[src/rtl/pc_branch_unit_pkg.sv]
// Shared constants for the VeSPA PC / branch resolution stage:
// condition-code bit positions, branch condition encodings and flush counter width.
package pc_branch_unit_pkg;

  // Bit positions inside the {C,Z,N,V} condition-code bus
  localparam int CC_C = 3;
  localparam int CC_Z = 2;
  localparam int CC_N = 1;
  localparam int CC_V = 0;

  // Flush counter width; bounds FLUSH_CYCLES to 1..7
  localparam int FLUSH_CNT_W = 3;

  // Base condition selected by sel[2:0]; sel[3] inverts the base
  typedef enum logic [2:0] {
    BASE_TRUE = 3'b000,
    BASE_NC   = 3'b001,
    BASE_NV   = 3'b010,
    BASE_Z    = 3'b011,
    BASE_GE   = 3'b100,
    BASE_GT   = 3'b101,
    BASE_NN   = 3'b110,
    BASE_RSVD = 3'b111
  } cond_base_e;

  // Full 4-bit branch condition encodings
  typedef enum logic [3:0] {
    COND_BRA = 4'b0000,
    COND_BCC = 4'b0001,
    COND_BVC = 4'b0010,
    COND_BEQ = 4'b0011,
    COND_BGE = 4'b0100,
    COND_BGT = 4'b0101,
    COND_BPL = 4'b0110,
    COND_BNV = 4'b1000,
    COND_BCS = 4'b1001,
    COND_BVS = 4'b1010,
    COND_BNE = 4'b1011,
    COND_BLT = 4'b1100,
    COND_BLE = 4'b1101,
    COND_BMI = 4'b1110
  } cond_e;

endpackage

[src/rtl/branch_cond_eval.sv]
// Combinational evaluation of the VeSPA branch condition from the
// condition field and the ALU's registered condition codes.
module branch_cond_eval
  import pc_branch_unit_pkg::*;
(
  input  logic [3:0] i_CondSel,
  input  logic [3:0] i_CondCodes,
  output logic       o_CondTrue
);

  cond_base_e w_Base;
  logic       w_BaseTrue;
  logic       w_C;
  logic       w_Z;
  logic       w_N;
  logic       w_V;

  assign w_Base = cond_base_e'(i_CondSel[2:0]);
  assign w_C    = i_CondCodes[CC_C];
  assign w_Z    = i_CondCodes[CC_Z];
  assign w_N    = i_CondCodes[CC_N];
  assign w_V    = i_CondCodes[CC_V];

  // Select the un-inverted base condition
  always_comb begin
    w_BaseTrue = 1'b0;
    case (w_Base)
      BASE_TRUE: w_BaseTrue = 1'b1;
      BASE_NC:   w_BaseTrue = ~w_C;
      BASE_NV:   w_BaseTrue = ~w_V;
      BASE_Z:    w_BaseTrue = w_Z;
      BASE_GE:   w_BaseTrue = ~(w_N ^ w_V);
      BASE_GT:   w_BaseTrue = ~w_Z & ~(w_N ^ w_V);
      BASE_NN:   w_BaseTrue = ~w_N;
      default:   w_BaseTrue = 1'b0;
    endcase
  end

  // Reserved base is never taken, even with the invert bit set
  assign o_CondTrue = (w_Base == BASE_RSVD) ? 1'b0 : (w_BaseTrue ^ i_CondSel[3]);

endmodule

[src/rtl/pc_branch_unit.sv]
// Fetch PC register with branch/jump redirect and a post-redirect squash
// window. The flush counter is a down-counter; o_Flush mirrors its nonzero state.
module pc_branch_unit
  import pc_branch_unit_pkg::*;
#(
  parameter int                   BUS_WIDTH    = 32,
  parameter int                   OFFSET_WIDTH = 23,
  parameter logic [BUS_WIDTH-1:0] RESET_PC     = '0,
  parameter int                   PC_STEP      = 4,
  parameter int                   FLUSH_CYCLES = 2
) (
  input  logic                    i_Clk,
  input  logic                    i_Rst,
  input  logic                    i_Enable,
  input  logic [3:0]              i_CondCodes,
  input  logic                    i_BranchValid,
  input  logic [3:0]              i_CondSel,
  input  logic [BUS_WIDTH-1:0]    i_BranchPC,
  input  logic [OFFSET_WIDTH-1:0] i_BranchOffset,
  input  logic                    i_JumpValid,
  input  logic [BUS_WIDTH-1:0]    i_JumpTarget,
  output logic [BUS_WIDTH-1:0]    o_PC,
  output logic                    o_Taken,
  output logic                    o_Flush
);

  localparam logic [BUS_WIDTH-1:0]   STEP       = BUS_WIDTH'(PC_STEP);
  localparam logic [FLUSH_CNT_W-1:0] FLUSH_LOAD = FLUSH_CNT_W'(FLUSH_CYCLES);

  logic [BUS_WIDTH-1:0]   r_PC;
  logic                   r_Taken;
  logic                   r_Flush;
  logic [FLUSH_CNT_W-1:0] r_FlushCnt;

  logic                   w_CondTrue;
  logic [BUS_WIDTH-1:0]   w_OffsetExt;
  logic [BUS_WIDTH-1:0]   w_BranchTarget;
  logic                   w_Redirect;
  logic [BUS_WIDTH-1:0]   w_RedirectPC;

  branch_cond_eval u_cond (
    .i_CondSel   (i_CondSel),
    .i_CondCodes (i_CondCodes),
    .o_CondTrue  (w_CondTrue)
  );

  // Target arithmetic wraps modulo 2^BUS_WIDTH
  assign w_OffsetExt    = {{(BUS_WIDTH-OFFSET_WIDTH){i_BranchOffset[OFFSET_WIDTH-1]}}, i_BranchOffset};
  assign w_BranchTarget = i_BranchPC + STEP + w_OffsetExt;

  // Jump takes priority over a simultaneous taken branch
  assign w_Redirect   = i_JumpValid | (i_BranchValid & w_CondTrue);
  assign w_RedirectPC = i_JumpValid ? i_JumpTarget : w_BranchTarget;

  // PC, redirect pulse and squash-window down-counter
  always_ff @(posedge i_Clk) begin
    if (i_Rst) begin
      r_PC       <= RESET_PC;
      r_Taken    <= 1'b0;
      r_Flush    <= 1'b0;
      r_FlushCnt <= '0;
    end else if (i_Enable) begin
      r_Taken <= 1'b0;
      if (r_FlushCnt != '0) begin
        // Wrong-path instructions: ignore any branch/jump, keep fetching sequentially
        r_FlushCnt <= r_FlushCnt - 1'b1;
        r_Flush    <= (r_FlushCnt != FLUSH_CNT_W'(1));
        r_PC       <= r_PC + STEP;
      end else if (w_Redirect) begin
        r_PC       <= w_RedirectPC;
        r_Taken    <= 1'b1;
        r_FlushCnt <= FLUSH_LOAD;
        r_Flush    <= (FLUSH_LOAD != '0);
      end else begin
        r_PC    <= r_PC + STEP;
        r_Flush <= 1'b0;
      end
    end else begin
      // Frozen pipeline: the pulse still lasts only one cycle
      r_Taken <= 1'b0;
    end
  end

  assign o_PC    = r_PC;
  assign o_Taken = r_Taken;
  assign o_Flush = r_Flush;

endmodule

[config.mk]
export PLATFORM = asap7
export DESIGN_NAME = pc_branch_unit
export DESIGN_NICKNAME = d
export VERILOG_FILES = /design/src/rtl/pc_branch_unit_pkg.sv /design/src/rtl/branch_cond_eval.sv /design/src/rtl/pc_branch_unit.sv
export SDC_FILE = /design/constraint.sdc
export NUM_CORES = 1
export LEC_CHECK = 0
export BUFFER_PORTS_ARGS = -buffer_cell BUFx4_ASAP7_75t_R
export CORE_ASPECT_RATIO = 2
export CORE_UTILIZATION = 52
export CORNER = TC
export CTS_CLUSTER_SIZE = 30
export DETAILED_ROUTE_END_ITERATION = 16
export GPL_ROUTABILITY_DRIVEN = 0
export GPL_TIMING_DRIVEN = 1
export PLACE_DENSITY = 0.8
export SYNTH_ARGS = -nofsm -noshare
export SYNTH_HDL_FRONTEND = slang
export SYNTH_SLANG_ARGS = --single-unit
[constraint.sdc]
# times in ps, capacitances in fF
create_clock -name i_Clk -period 430 [get_ports i_Clk]
set_input_delay 86 -clock i_Clk [delete_from_list [all_inputs] [get_ports i_Clk]]
set_output_delay 86 -clock i_Clk [all_outputs]
set_load 5 [all_outputs]
==> results of run 1 <==
final cells by class:
| type | instances | area share (%) |
|---|---|---|
| clock buffer | 7 | 0.931 |
| clock inverter | 1 | 0.0638 |
| inverter | 62 | 2.37 |
| multi-input combinational | 659 | 63.4 |
| sequential | 37 | 9.44 |
| tap | 136 | 3.47 |
| timing repair buffer | 240 | 20.3 |
power by group:
part	switching [W]	internal, W
Clock	0.0000378	0.0000493
Sequential	0.00000824	0.000114
Combinational	0.000156	0.000188
registers in the layout (all words and copies together), names as in the netlist:
signal      count
o_Flush         1
r_FlushCnt      3
o_Taken         1
o_PC           32
cells by family after synthesis:
| group | Yosys count | synth area share [%] |
|---|---|---|
| simple gates | 310 | 31.8 |
| compound gates | 233 | 29.0 |
| buf+inv | 108 | 6.79 |
| xor+xnor | 97 | 17.4 |
| flops | 37 | 12.1 |
| fa+ha+maj | 19 | 2.96 |
how the worst min path moves through the flow:
stage / from / to / slack [ps] / depth (start not counted)
after floorplan: o_PC[1]$_SDFFE_PP0P_ / o_PC[1]$_SDFFE_PP0P_ / 56 / 1
after global placement: o_PC[1]$_SDFFE_PP0P_ / o_PC[1]$_SDFFE_PP0P_ / 58 / 1
after detailed placement: o_PC[1]$_SDFFE_PP0P_ / o_PC[1]$_SDFFE_PP0P_ / 59 / 1
after CTS: i_Rst / o_PC[4]$_SDFFE_PP0P_ / 57 / 2
after global routing: i_Rst / o_PC[4]$_SDFFE_PP0P_ / 58 / 2
final: o_PC[1]$_SDFFE_PP0P_ / o_PC[1]$_SDFFE_PP0P_ / 59 / 1
metal layers:
layer | part of all wire [%] | wire length, um | vias up
M7 | 0 | 0 | -
M6 | 0 | 0 | 0
M5 | 5.1 | 109 | 0
M4 | 7.7 | 164 | 90
M3 | 59 | 1240 | 399
M2 | 28 | 602 | 4160
M1 | - | - | 3222
cell usage after synthesis (all sizes together):
cell    instances  area [um2]
OA211          28        3.27
OR2            18        1.66
OAI21          25        2.92
OR4            21        2.14
AND4           12        1.22
OAI22           2       0.292
XOR2           23        3.69
AO22            2       0.262
OR5             3       0.350
AO221           7        1.02
DFFHQN         37        10.8
OA22            1       0.146
AND2           65        5.69
OA31            1       0.219
AOI211          7        1.22
AO33            1       0.146
AOI22           3       0.437
INV            62        2.71
FA              2       0.408
AO21           74        6.47
OA21           50        5.10
NOR3            2       0.321
AOI21          12        1.40
MAJ            17        2.23
NAND2          61        5.34
AOI221          3       0.612
OR3            44        3.85
NOR2           38        3.32
NAND3           5       0.802
AND3           38        3.32
AO32           14        1.65
AO31            2       0.467
AND5            3       0.350
XNOR2          74        11.9
BUF            46        3.35
AO211           1       0.233
worst register-to-register path, stage delays in order, from the launching register on:
cell and delay, ps:
DFFHQNx1 61, OR4x1 44, OR5x1 54, OR2x2 29
OR4x1 52, OR2x6 34, OR3x2 37, OR3x1 32
AO21x1 24, NAND2x1 11, AO32x2 30
stage by stage:
step	power [W]	setup TNS, ps
floorplan	0.000373	-48.2
global placement	0.000467	-291
detailed placement	0.000470	-355
CTS	0.000554	0
global route	0.000571	0
finish	0.000554	0
==> impl_metrics.csv, run 1 <==
group,metric,value,unit
drt,vias_per_cell,6.89,
setup_path,worst_ep_required_time,477,ps
clock_tree,cts-root-buf,"BUFx4",
grt,grt_pass1_wl,3450,um
synthesis,ys_ff_latch,37,
finish,antenna_cells,0,
drt,drtPass1Iterations,4,
sta,min_period,418,ps
sta,tightest_slew,184,ps
setup_path,r2r_setup_slack,12,ps
clock_tree,cts_buffer_depth,2,
place,portBuffers,133,
grt,grtUsageTotal,11.3,%
drt,vias,7871,
drt,antenna_left,0,
finish,layout.cells.most_common_list,"138 x BUFx4, 102 x BUFx3, 74 x XNOR2x2",
pwr,power_density,4850,nW/um2
place,post-place-ws,-39.0,ps
finish,multi_input_area,72.5,um2
setup_path,cp-startpoint,"o_PC[5]$_SDFFE_PP0P_",
synthesis,synth_warnings,1,
floorplan,row_count,68,
synthesis,yosysSeqAreaShare,12.1,%
pwr,ir_drop,3.70,mV
grt,gr-total-overflow,0,
finish,synthToLayoutAreaGrowth,28.0,%
sta,fin_ws,11.9,ps
setup_path,crit_cells,10,
sta,slew_violations,0,
synthesis,synth_area,89.3,um2
drt,first_iter_violations,207,
run,cap_violations,0,
grt,grt_pass1_vias,7755,
sta,min_period_over_period,97.2,%
floorplan,io_pins,134,
setup_path,critPathMaxStageDelay,61,ps
grt,grt_use_m2,19.6,%
setup_path,worstReg2RegEnd,"o_PC[28]$_SDFFE_PP0P_",
finish,layout_commonest_cell,"BUFx4",
sta,maxSlewHeadroom,42.5,%
pwr,power_leakage,103,nW
finish,fill_cells,1003,
setup_path,crit_path_top_delay_cell,"DFFHQNx1",
clock_tree,path_clk_slew,24,ps
sta,max_freq,2.39,GHz
clock_tree,cts_hold_buf,0,
grt,grtUsagem4,1.79,%
grt,top_usage_layer,"M3",
sta,hold_viol_final,0,
clock_tree,clk_latency,58,ps
finish,drive_gt1_share,52.9,%
setup_path,cp-endpoint,"o_PC[28]$_SDFFE_PP0P_",
synthesis,avgSynthCellArea,0.111,um2
clock_tree,cts_setup_buffers,0,
setup_path,cpLargestDelayFamily,"simple AND/OR/NAND/NOR gates",
finish,final_cell_area,114,um2
floorplan,die_width,11.3,um
setup_path,cp_common_cell,"OR4x1",
status,status,"complete, no violations",
setup_path,crit_type,"flop to flop",
setup_path,cp-start-kind,"flop",
drt,wl,2120,um
sta,rsz0062_at_grt,"no",
setup_path,end_kind,"flop",
synthesis,synthCells,804,
setup_path,path_cells,"OR4x1, OR5x1, OR2x2, OR4x1, OR2x6, OR3x2, OR3x1, AO21x1, NAND2x1, AO32x2",
place,placedInstanceArea,113,um2
finish,final_cells,1142,
floorplan,die_h,20.5,um
drt,post_drt_wl_per_cell,1.85,um
drt,remaining_drc_errors,0,
floorplan,initial_core_util,52.7,%
finish,seq_area,10.8,um2
setup_path,cp_data_arrival_time,465,ps
synthesis,synth_cell_type_count,38,
finish,post-route-util,67.4,%
grt,use_m3,27.7,%
floorplan,dieArea,231,um2
clock_tree,cts_buffers,5,
grt,grt_max_degree,30,
finish,nets,1107,
synthesis,syn-num-nets,906,
clock_tree,htree_levels,2,
setup_path,critPathMaxFanout,4,
clock_tree,clock-sinks,37,
clock_tree,ctsResizeCount,0,
setup_path,worst-path-buf-inv,0,
setup_path,reg2reg_from,"o_PC[5]$_SDFFE_PP0P_",
place,dpl.hpwl,1870,um
sta,whs,58.8,ps
clock_tree,cts_tree,"done",
place,dpl.cell_count,1134,
sta,skew,3.72,ps
setup_path,reg2regPathDepth,10,
sta,setup_violations,0,
worst_hold_path,hold_path_class,"flop to flop",
floorplan,core_area,170,um2
Note: power is estimated with default switching activity, not from simulation.
==> run 2: changes to the inputs <==
--- a/config.mk
+++ b/config.mk
@@ -7,11 +7,12 @@
 export LEC_CHECK = 0
 export BUFFER_PORTS_ARGS = -buffer_cell BUFx4_ASAP7_75t_R
 export CORE_ASPECT_RATIO = 2
+export CORE_MARGIN = 0.75
 export CORE_UTILIZATION = 52
 export CORNER = TC
+export CTS_BUF_LIST = BUFx4_ASAP7_75t_R BUFx8_ASAP7_75t_R BUFx16f_ASAP7_75t_R
 export CTS_CLUSTER_SIZE = 30
 export DETAILED_ROUTE_END_ITERATION = 16
-export GPL_ROUTABILITY_DRIVEN = 0
 export GPL_TIMING_DRIVEN = 1
 export PLACE_DENSITY = 0.8
 export SYNTH_ARGS = -nofsm -noshare
==> run 2 against run 1 <==
Effect of this change:
- utilization is 0.16 points lower
- critical path depth stayed put
- hold slack better by 0.50 ps
- highest routed layer unchanged
- power is 2.5% lower
- routed wire length is 0.43% higher
- via count is 1.1% higher
- critical path type unchanged
- final cell count stayed put
- clock power is 17% lower
==> impl_metrics.csv, run 2 (synthesized netlist as in run 1, its figures left out) <==
group,metric,value,unit
setup_path,crit_path_top_delay_cell,"DFFHQNx1",
drt,antenna_left,0,
sta,max_freq,2.38,GHz
grt,grt_pass1_vias,7896,
sta,setup_violations,0,
setup_path,cp_data_arrival_time,475,ps
place,dpl.cell_count,1134,
pwr,power_density,4740,nW/um2
worst_hold_path,hold_path_class,"flop to flop",
finish,layout_commonest_cell,"BUFx4",
grt,grt_pass1_wl,3410,um
clock_tree,cts-root-buf,"BUFx4",
drt,drtPass1Iterations,4,
clock_tree,cts_buffers,5,
place,dpl.hpwl,1850,um
setup_path,critPathMaxFanout,4,
pwr,power_leakage,102,nW
finish,nets,1107,
finish,antenna_cells,0,
clock_tree,cts_buffer_depth,2,
sta,finalSetupTns,0,ps
pwr,ir_drop,2.81,mV
grt,grt_max_degree,30,
clock_tree,path_clk_slew,22,ps
drt,first_iter_violations,139,
clock_tree,ctsResizeCount,0,
setup_path,reg2reg_from,"o_PC[5]$_SDFFE_PP0P_",
sta,hold_viol_final,0,
run,cap_violations,0,
finish,largest_reg_flops,32,
floorplan,row_count,68,
sta,rsz0062_at_grt,"no",
drt,wl,2130,um
finish,drive_gt1_share,52.9,%
place,gp_congestion,0.606,
drt,post_drt_wl_per_cell,1.86,um
setup_path,crit_type,"flop to flop",
clock_tree,clk_latency,57,ps
floorplan,io_pins,134,
worst_hold_path,min_from,"o_PC[1]$_SDFFE_PP0P_",
drt,remaining_drc_errors,0,
setup_path,reg2regPathDepth,10,
setup_path,worstReg2RegEnd,"o_PC[31]$_SDFFE_PP0P_",
setup_path,cp-start-kind,"flop",
setup_path,end_kind,"flop",
setup_path,cp_common_cell,"OR4x1",
floorplan,dieArea,216,um2
finish,post-route-util,67.3,%
setup_path,path_cells,"OR4x1, OR5x1, OR2x2, OR4x1, NOR2x1, AND3x1, AND2x2, XNOR2x2, AO33x2, AO21x1",
clock_tree,htree_levels,2,
sta,fin_ws,9.18,ps
floorplan,die_h,20.0,um
place,portBuffers,133,
sta,slew_violations,0,
finish,layout.cells.most_common_list,"138 x BUFx4, 103 x BUFx3, 74 x XNOR2x2",
grt,grtUsageTotal,12.1,%
drt,vias_per_cell,6.97,
clock_tree,cts_hold_buf,0,
sta,skew,3.29,ps
place,post-place-ws,-40.9,ps
sta,min_period_over_period,97.9,%
grt,gr-total-overflow,0,
finish,synthToLayoutAreaGrowth,27.7,%
floorplan,core_area,170,um2
floorplan,initial_core_util,52.7,%
clock_tree,cts_tree,"done",
sta,maxSlewHeadroom,73.6,%
drt,vias,7959,
finish,final_cells,1142,
status,status,"complete, no violations",
worst_hold_path,hold_end,"o_PC[1]$_SDFFE_PP0P_",
setup_path,worst_ep_required_time,484,ps
clock_tree,cts_setup_buffers,0,
setup_path,critPathMaxStageDelay,61,ps
clock_tree,clock-sinks,37,
sta,tightest_slew,84.6,ps
floorplan,die_width,10.8,um
setup_path,r2r_setup_slack,9,ps
worst_hold_path,hold_depth,1,
sta,min_period,421,ps
==> run 2: cell types whose count changed in the layout (fill, tap and decap cells not counted) <==
| cell | change |
|---|---|
| BUFx8 | +2 |
| BUFx24 | -1 |
| BUFx3 | +1 |
| BUFx4f | -1 |
| BUFx6f | -1 |
| INVx2 | +1 |
| INVx3 | -1 |
==> run 2: worst max-delay path by stage <==
stage,start,endpoint,cells after the start
after floorplan,o_PC[3]$_SDFFE_PP0P_,o_PC[28]$_SDFFE_PP0P_,10
final,o_PC[5]$_SDFFE_PP0P_,o_PC[31]$_SDFFE_PP0P_,10
after global routing,o_PC[5]$_SDFFE_PP0P_,o_PC[31]$_SDFFE_PP0P_,10
after detailed placement,i_BranchPC[1],o_PC[31]$_SDFFE_PP0P_,14
after CTS,o_PC[5]$_SDFFE_PP0P_,o_PC[31]$_SDFFE_PP0P_,10
after global placement,i_BranchPC[1],o_PC[31]$_SDFFE_PP0P_,14
==> run 2: layout make-up <==
type	count	area (um2)
inverter	62	2.71
tap	136	3.97
clock inverter	1	0.0583
multi-input combinational	659	72.5
clock buffer	7	0.860
timing repair buffer	240	23.2
sequential	37	10.8
fill	1017	55.5
==> run 2: worst max-delay path, delay by kind of cell, from the launching register on <==
kind,cells,cell delay (ps)
xor gates and xnor gates,1,34
DFF,1,61
and+or+nand+nor,7,259
AOI/OAI and AO/OA,2,63
==> run 2: where the power goes <==
| group | leakage [nW] | internal [W] | switching (W) | total (W) |
|---|---|---|---|---|
| Combinational | 92.9 | 0.000189 | 0.000156 | 0.000345 |
| Sequential | 8.29 | 0.000114 | 0.00000844 | 0.000123 |
| Clock | 1.13 | 0.0000371 | 0.0000352 | 0.0000723 |
==> run 2: metal layers <==
| layer | vias up | wire, um | track usage [%] |
|---|---|---|---|
| M7 | - | 0 | 0 |
| M6 | 0 | 0 | 0 |
| M5 | 0 | 94 | 3.91 |
| M4 | 103 | 153 | 1.37 |
| M3 | 406 | 1270 | 30.9 |
| M2 | 4228 | 604 | 20.6 |
| M1 | 3222 | - | - |
==> run 2: metrics by stage <==
step	power, W	hold slack, ps	instance area (um2)
3_3_place_gp	0.000468	58.1	113
4_1_cts	0.000540	58.5	114
2_1_floorplan	0.000373	56.4	89.3
5_1_grt	0.000557	59.7	114
3_5_place_dp	0.000471	58.9	113
6_report	0.000540	59.3	114
==> run 3: changes to the inputs <==
--- a/config.mk
+++ b/config.mk
@@ -10,11 +10,12 @@
 export CORE_MARGIN = 0.75
 export CORE_UTILIZATION = 52
 export CORNER = TC
-export CTS_BUF_LIST = BUFx4_ASAP7_75t_R BUFx8_ASAP7_75t_R BUFx16f_ASAP7_75t_R
+export CTS_BUF_LIST = BUFx8_ASAP7_75t_R BUFx16f_ASAP7_75t_R
 export CTS_CLUSTER_SIZE = 30
 export DETAILED_ROUTE_END_ITERATION = 16
 export GPL_TIMING_DRIVEN = 1
 export PLACE_DENSITY = 0.8
+export SKIP_LAST_GASP = 1
 export SYNTH_ARGS = -nofsm -noshare
 export SYNTH_HDL_FRONTEND = slang
 export SYNTH_SLANG_ARGS = --single-unit
==> run 3 against run 2 <==
Effect of this change:
- utilization rose by 0.21 points
- largest cell class unchanged
- register-to-register slack improved by 2 ps
- routed wire length rose by 0.19%
- non-clock buffer count did not move
- die area did not move
- sequential share of layout area barely moved
- global-route usage barely moved
- clock skew fell by 0.77 ps
- flip-flop and latch count did not move
- via count rose by 0.11%
==> impl_metrics.csv, run 3 (synthesized netlist as in run 1, its figures left out) <==
group,metric,value,unit
setup_path,cp_data_arrival_time,464,ps
pwr,pwr-share-clk,16.4,%
grt,top_usage_layer,"M3",
clock_tree,clock-sinks,37,
clock_tree,path_clk_slew,15,ps
status,status,"complete, no violations",
setup_path,critPathMaxFanout,4,
setup_path,end_kind,"flop",
sta,finalSetupTns,0,ps
pwr,power_leakage,103,nW
place,dpl.hpwl,1850,um
floorplan,initial_core_util,52.7,%
pwr,comb_power_share,61.5,%
drt,vias_per_cell,6.98,
floorplan,row_count,68,
finish,final_cells,1142,
grt,grt_pass1_vias,7889,
grt,use_m3,30.9,%
clock_tree,htree_levels,2,
setup_path,worst_ep_required_time,475,ps
floorplan,core_area,170,um2
drt,wl,2130,um
drt,vias,7968,
drt,drtPass1Iterations,4,
sta,slew_violations,0,
grt,grtUsagem4,1.37,%
drt,first_iter_violations,147,
grt,grt_max_degree,30,
floorplan,die_width,10.8,um
floorplan,io_pins,134,
pwr,p_int,0.000360,W
grt,gr-total-overflow,0,
finish,drive_gt1_share,52.9,%
place,dpl.cell_count,1134,
clock_tree,cts_buffer_depth,2,
sta,setup_violations,0,
grt,grtUsageTotal,12.1,%
pwr,sequentialPowerShare,22.1,%
place,portBuffers,133,
grt,grt_pass1_wl,3410,um
finish,nets,1107,
floorplan,die_h,20.0,um
sta,maxSlewHeadroom,74.7,%
run,cap_violations,0,
sta,tightest_slew,81.1,ps
drt,post_drt_wl_per_cell,1.87,um
clock_tree,cts_buffers,5,
grt,grt_use_m2,20.7,%
pwr,p_switching,0.000201,W
sta,hold_viol_final,0,
finish,synthToLayoutAreaGrowth,28.1,%
pwr,power_density,4910,nW/um2
sta,rsz0062_at_grt,"no",
drt,remaining_drc_errors,0,
clock_tree,cts_tree,"done",
setup_path,cp-start-kind,"flop",
pwr,sw_frac_of_total,35.9,%
sta,min_period,419,ps
clock_tree,clk_latency,49,ps
clock_tree,cts-root-buf,"BUFx8",
sta,skew,2.52,ps
clock_tree,ctsResizeCount,0,
finish,layout_commonest_cell,"BUFx4",
sta,max_freq,2.39,GHz
clock_tree,cts_setup_buffers,0,
floorplan,dieArea,216,um2
pwr,ir_drop,2.71,mV
clock_tree,cts_hold_buf,0,
finish,layout.cells.most_common_list,"133 x BUFx4, 103 x BUFx3, 74 x XNOR2x2",
worst_hold_path,hold_path_class,"flop to flop",
finish,largest_reg_flops,32,
sta,min_period_over_period,97.4,%
drt,antenna_left,0,
place,gp_congestion,0.606,
finish,antenna_cells,0,
setup_path,crit_type,"flop to flop",
[run 3: cell types whose count changed in the layout (fill, tap and decap cells not counted)]
| cell | change |
|---|---|
| BUFx8 | +5 |
| BUFx4 | -5 |
[run 3: metal layers]
layer  vias up  wire (um)
M7           -          0
M6           0          0
M5           0         93
M4          95        156
M3         419       1270
M2        4232        608
M1        3222          -
[run 3: final cells by class]
cell class / count / area [um2]
repair buffers: 240 / 23.2
clock buffers: 7 / 1.22
multi-input cells: 659 / 72.5
flip-flops and latches: 37 / 10.8
inverters: 62 / 2.71
fillers: 1013 / 55.2
well taps: 136 / 3.97
clock inverters: 1 / 0.0583
[run 3: per-stage QoR]
stage	utilization [%]	power, W	hold WS (ps)	worst slack [ps]	cell area [um2]
floorplan	-	0.000373	56.4	-24.5	89.3
global placement	66.7	0.000468	58.1	-34.3	113
detailed placement	66.7	0.000471	58.9	-40.9	113
CTS	67.5	0.000561	59.1	11.9	114
global route	67.5	0.000578	61.3	5.16	114
finish	67.5	0.000561	59.4	11.2	114
[run 3: worst paths after layout]
| kind | slack, ps | from | cells past startpoint | to |
|---|---|---|---|---|
| setup / recovery | 11 | o_PC[5]$_SDFFE_PP0P_ | 10 | o_PC[31]$_SDFFE_PP0P_ |
| hold / removal | 59 | o_PC[1]$_SDFFE_PP0P_ | 1 | o_PC[1]$_SDFFE_PP0P_ |
| setup reg to reg | 11 | o_PC[5]$_SDFFE_PP0P_ | 10 | o_PC[31]$_SDFFE_PP0P_ |
| hold reg to reg | 59 | o_PC[1]$_SDFFE_PP0P_ | 1 | o_PC[1]$_SDFFE_PP0P_ |
[run 3: power by group through the flow]
stage | combinational, W | sequential, W | clock, W
3_3_place_gp | 0.000341 | 0.000127 | 0
4_1_cts | 0.000345 | 0.000124 | 0.0000928
2_1_floorplan | 0.000246 | 0.000127 | 0
6_report | 0.000345 | 0.000124 | 0.0000923
5_1_grt | 0.000358 | 0.000125 | 0.0000957
3_5_place_dp | 0.000344 | 0.000127 | 0
[run 3: worst max-delay path, stage by stage, from the launching register on]
cell      delay (ps)
DFFHQNx1          58
OR4x1             45
OR5x1             53
OR2x2             30
OR4x1             54
NOR2x1            20
AND3x1            32
AND2x2            24
XNOR2x2           34
AO33x2            41
AO21x1            22
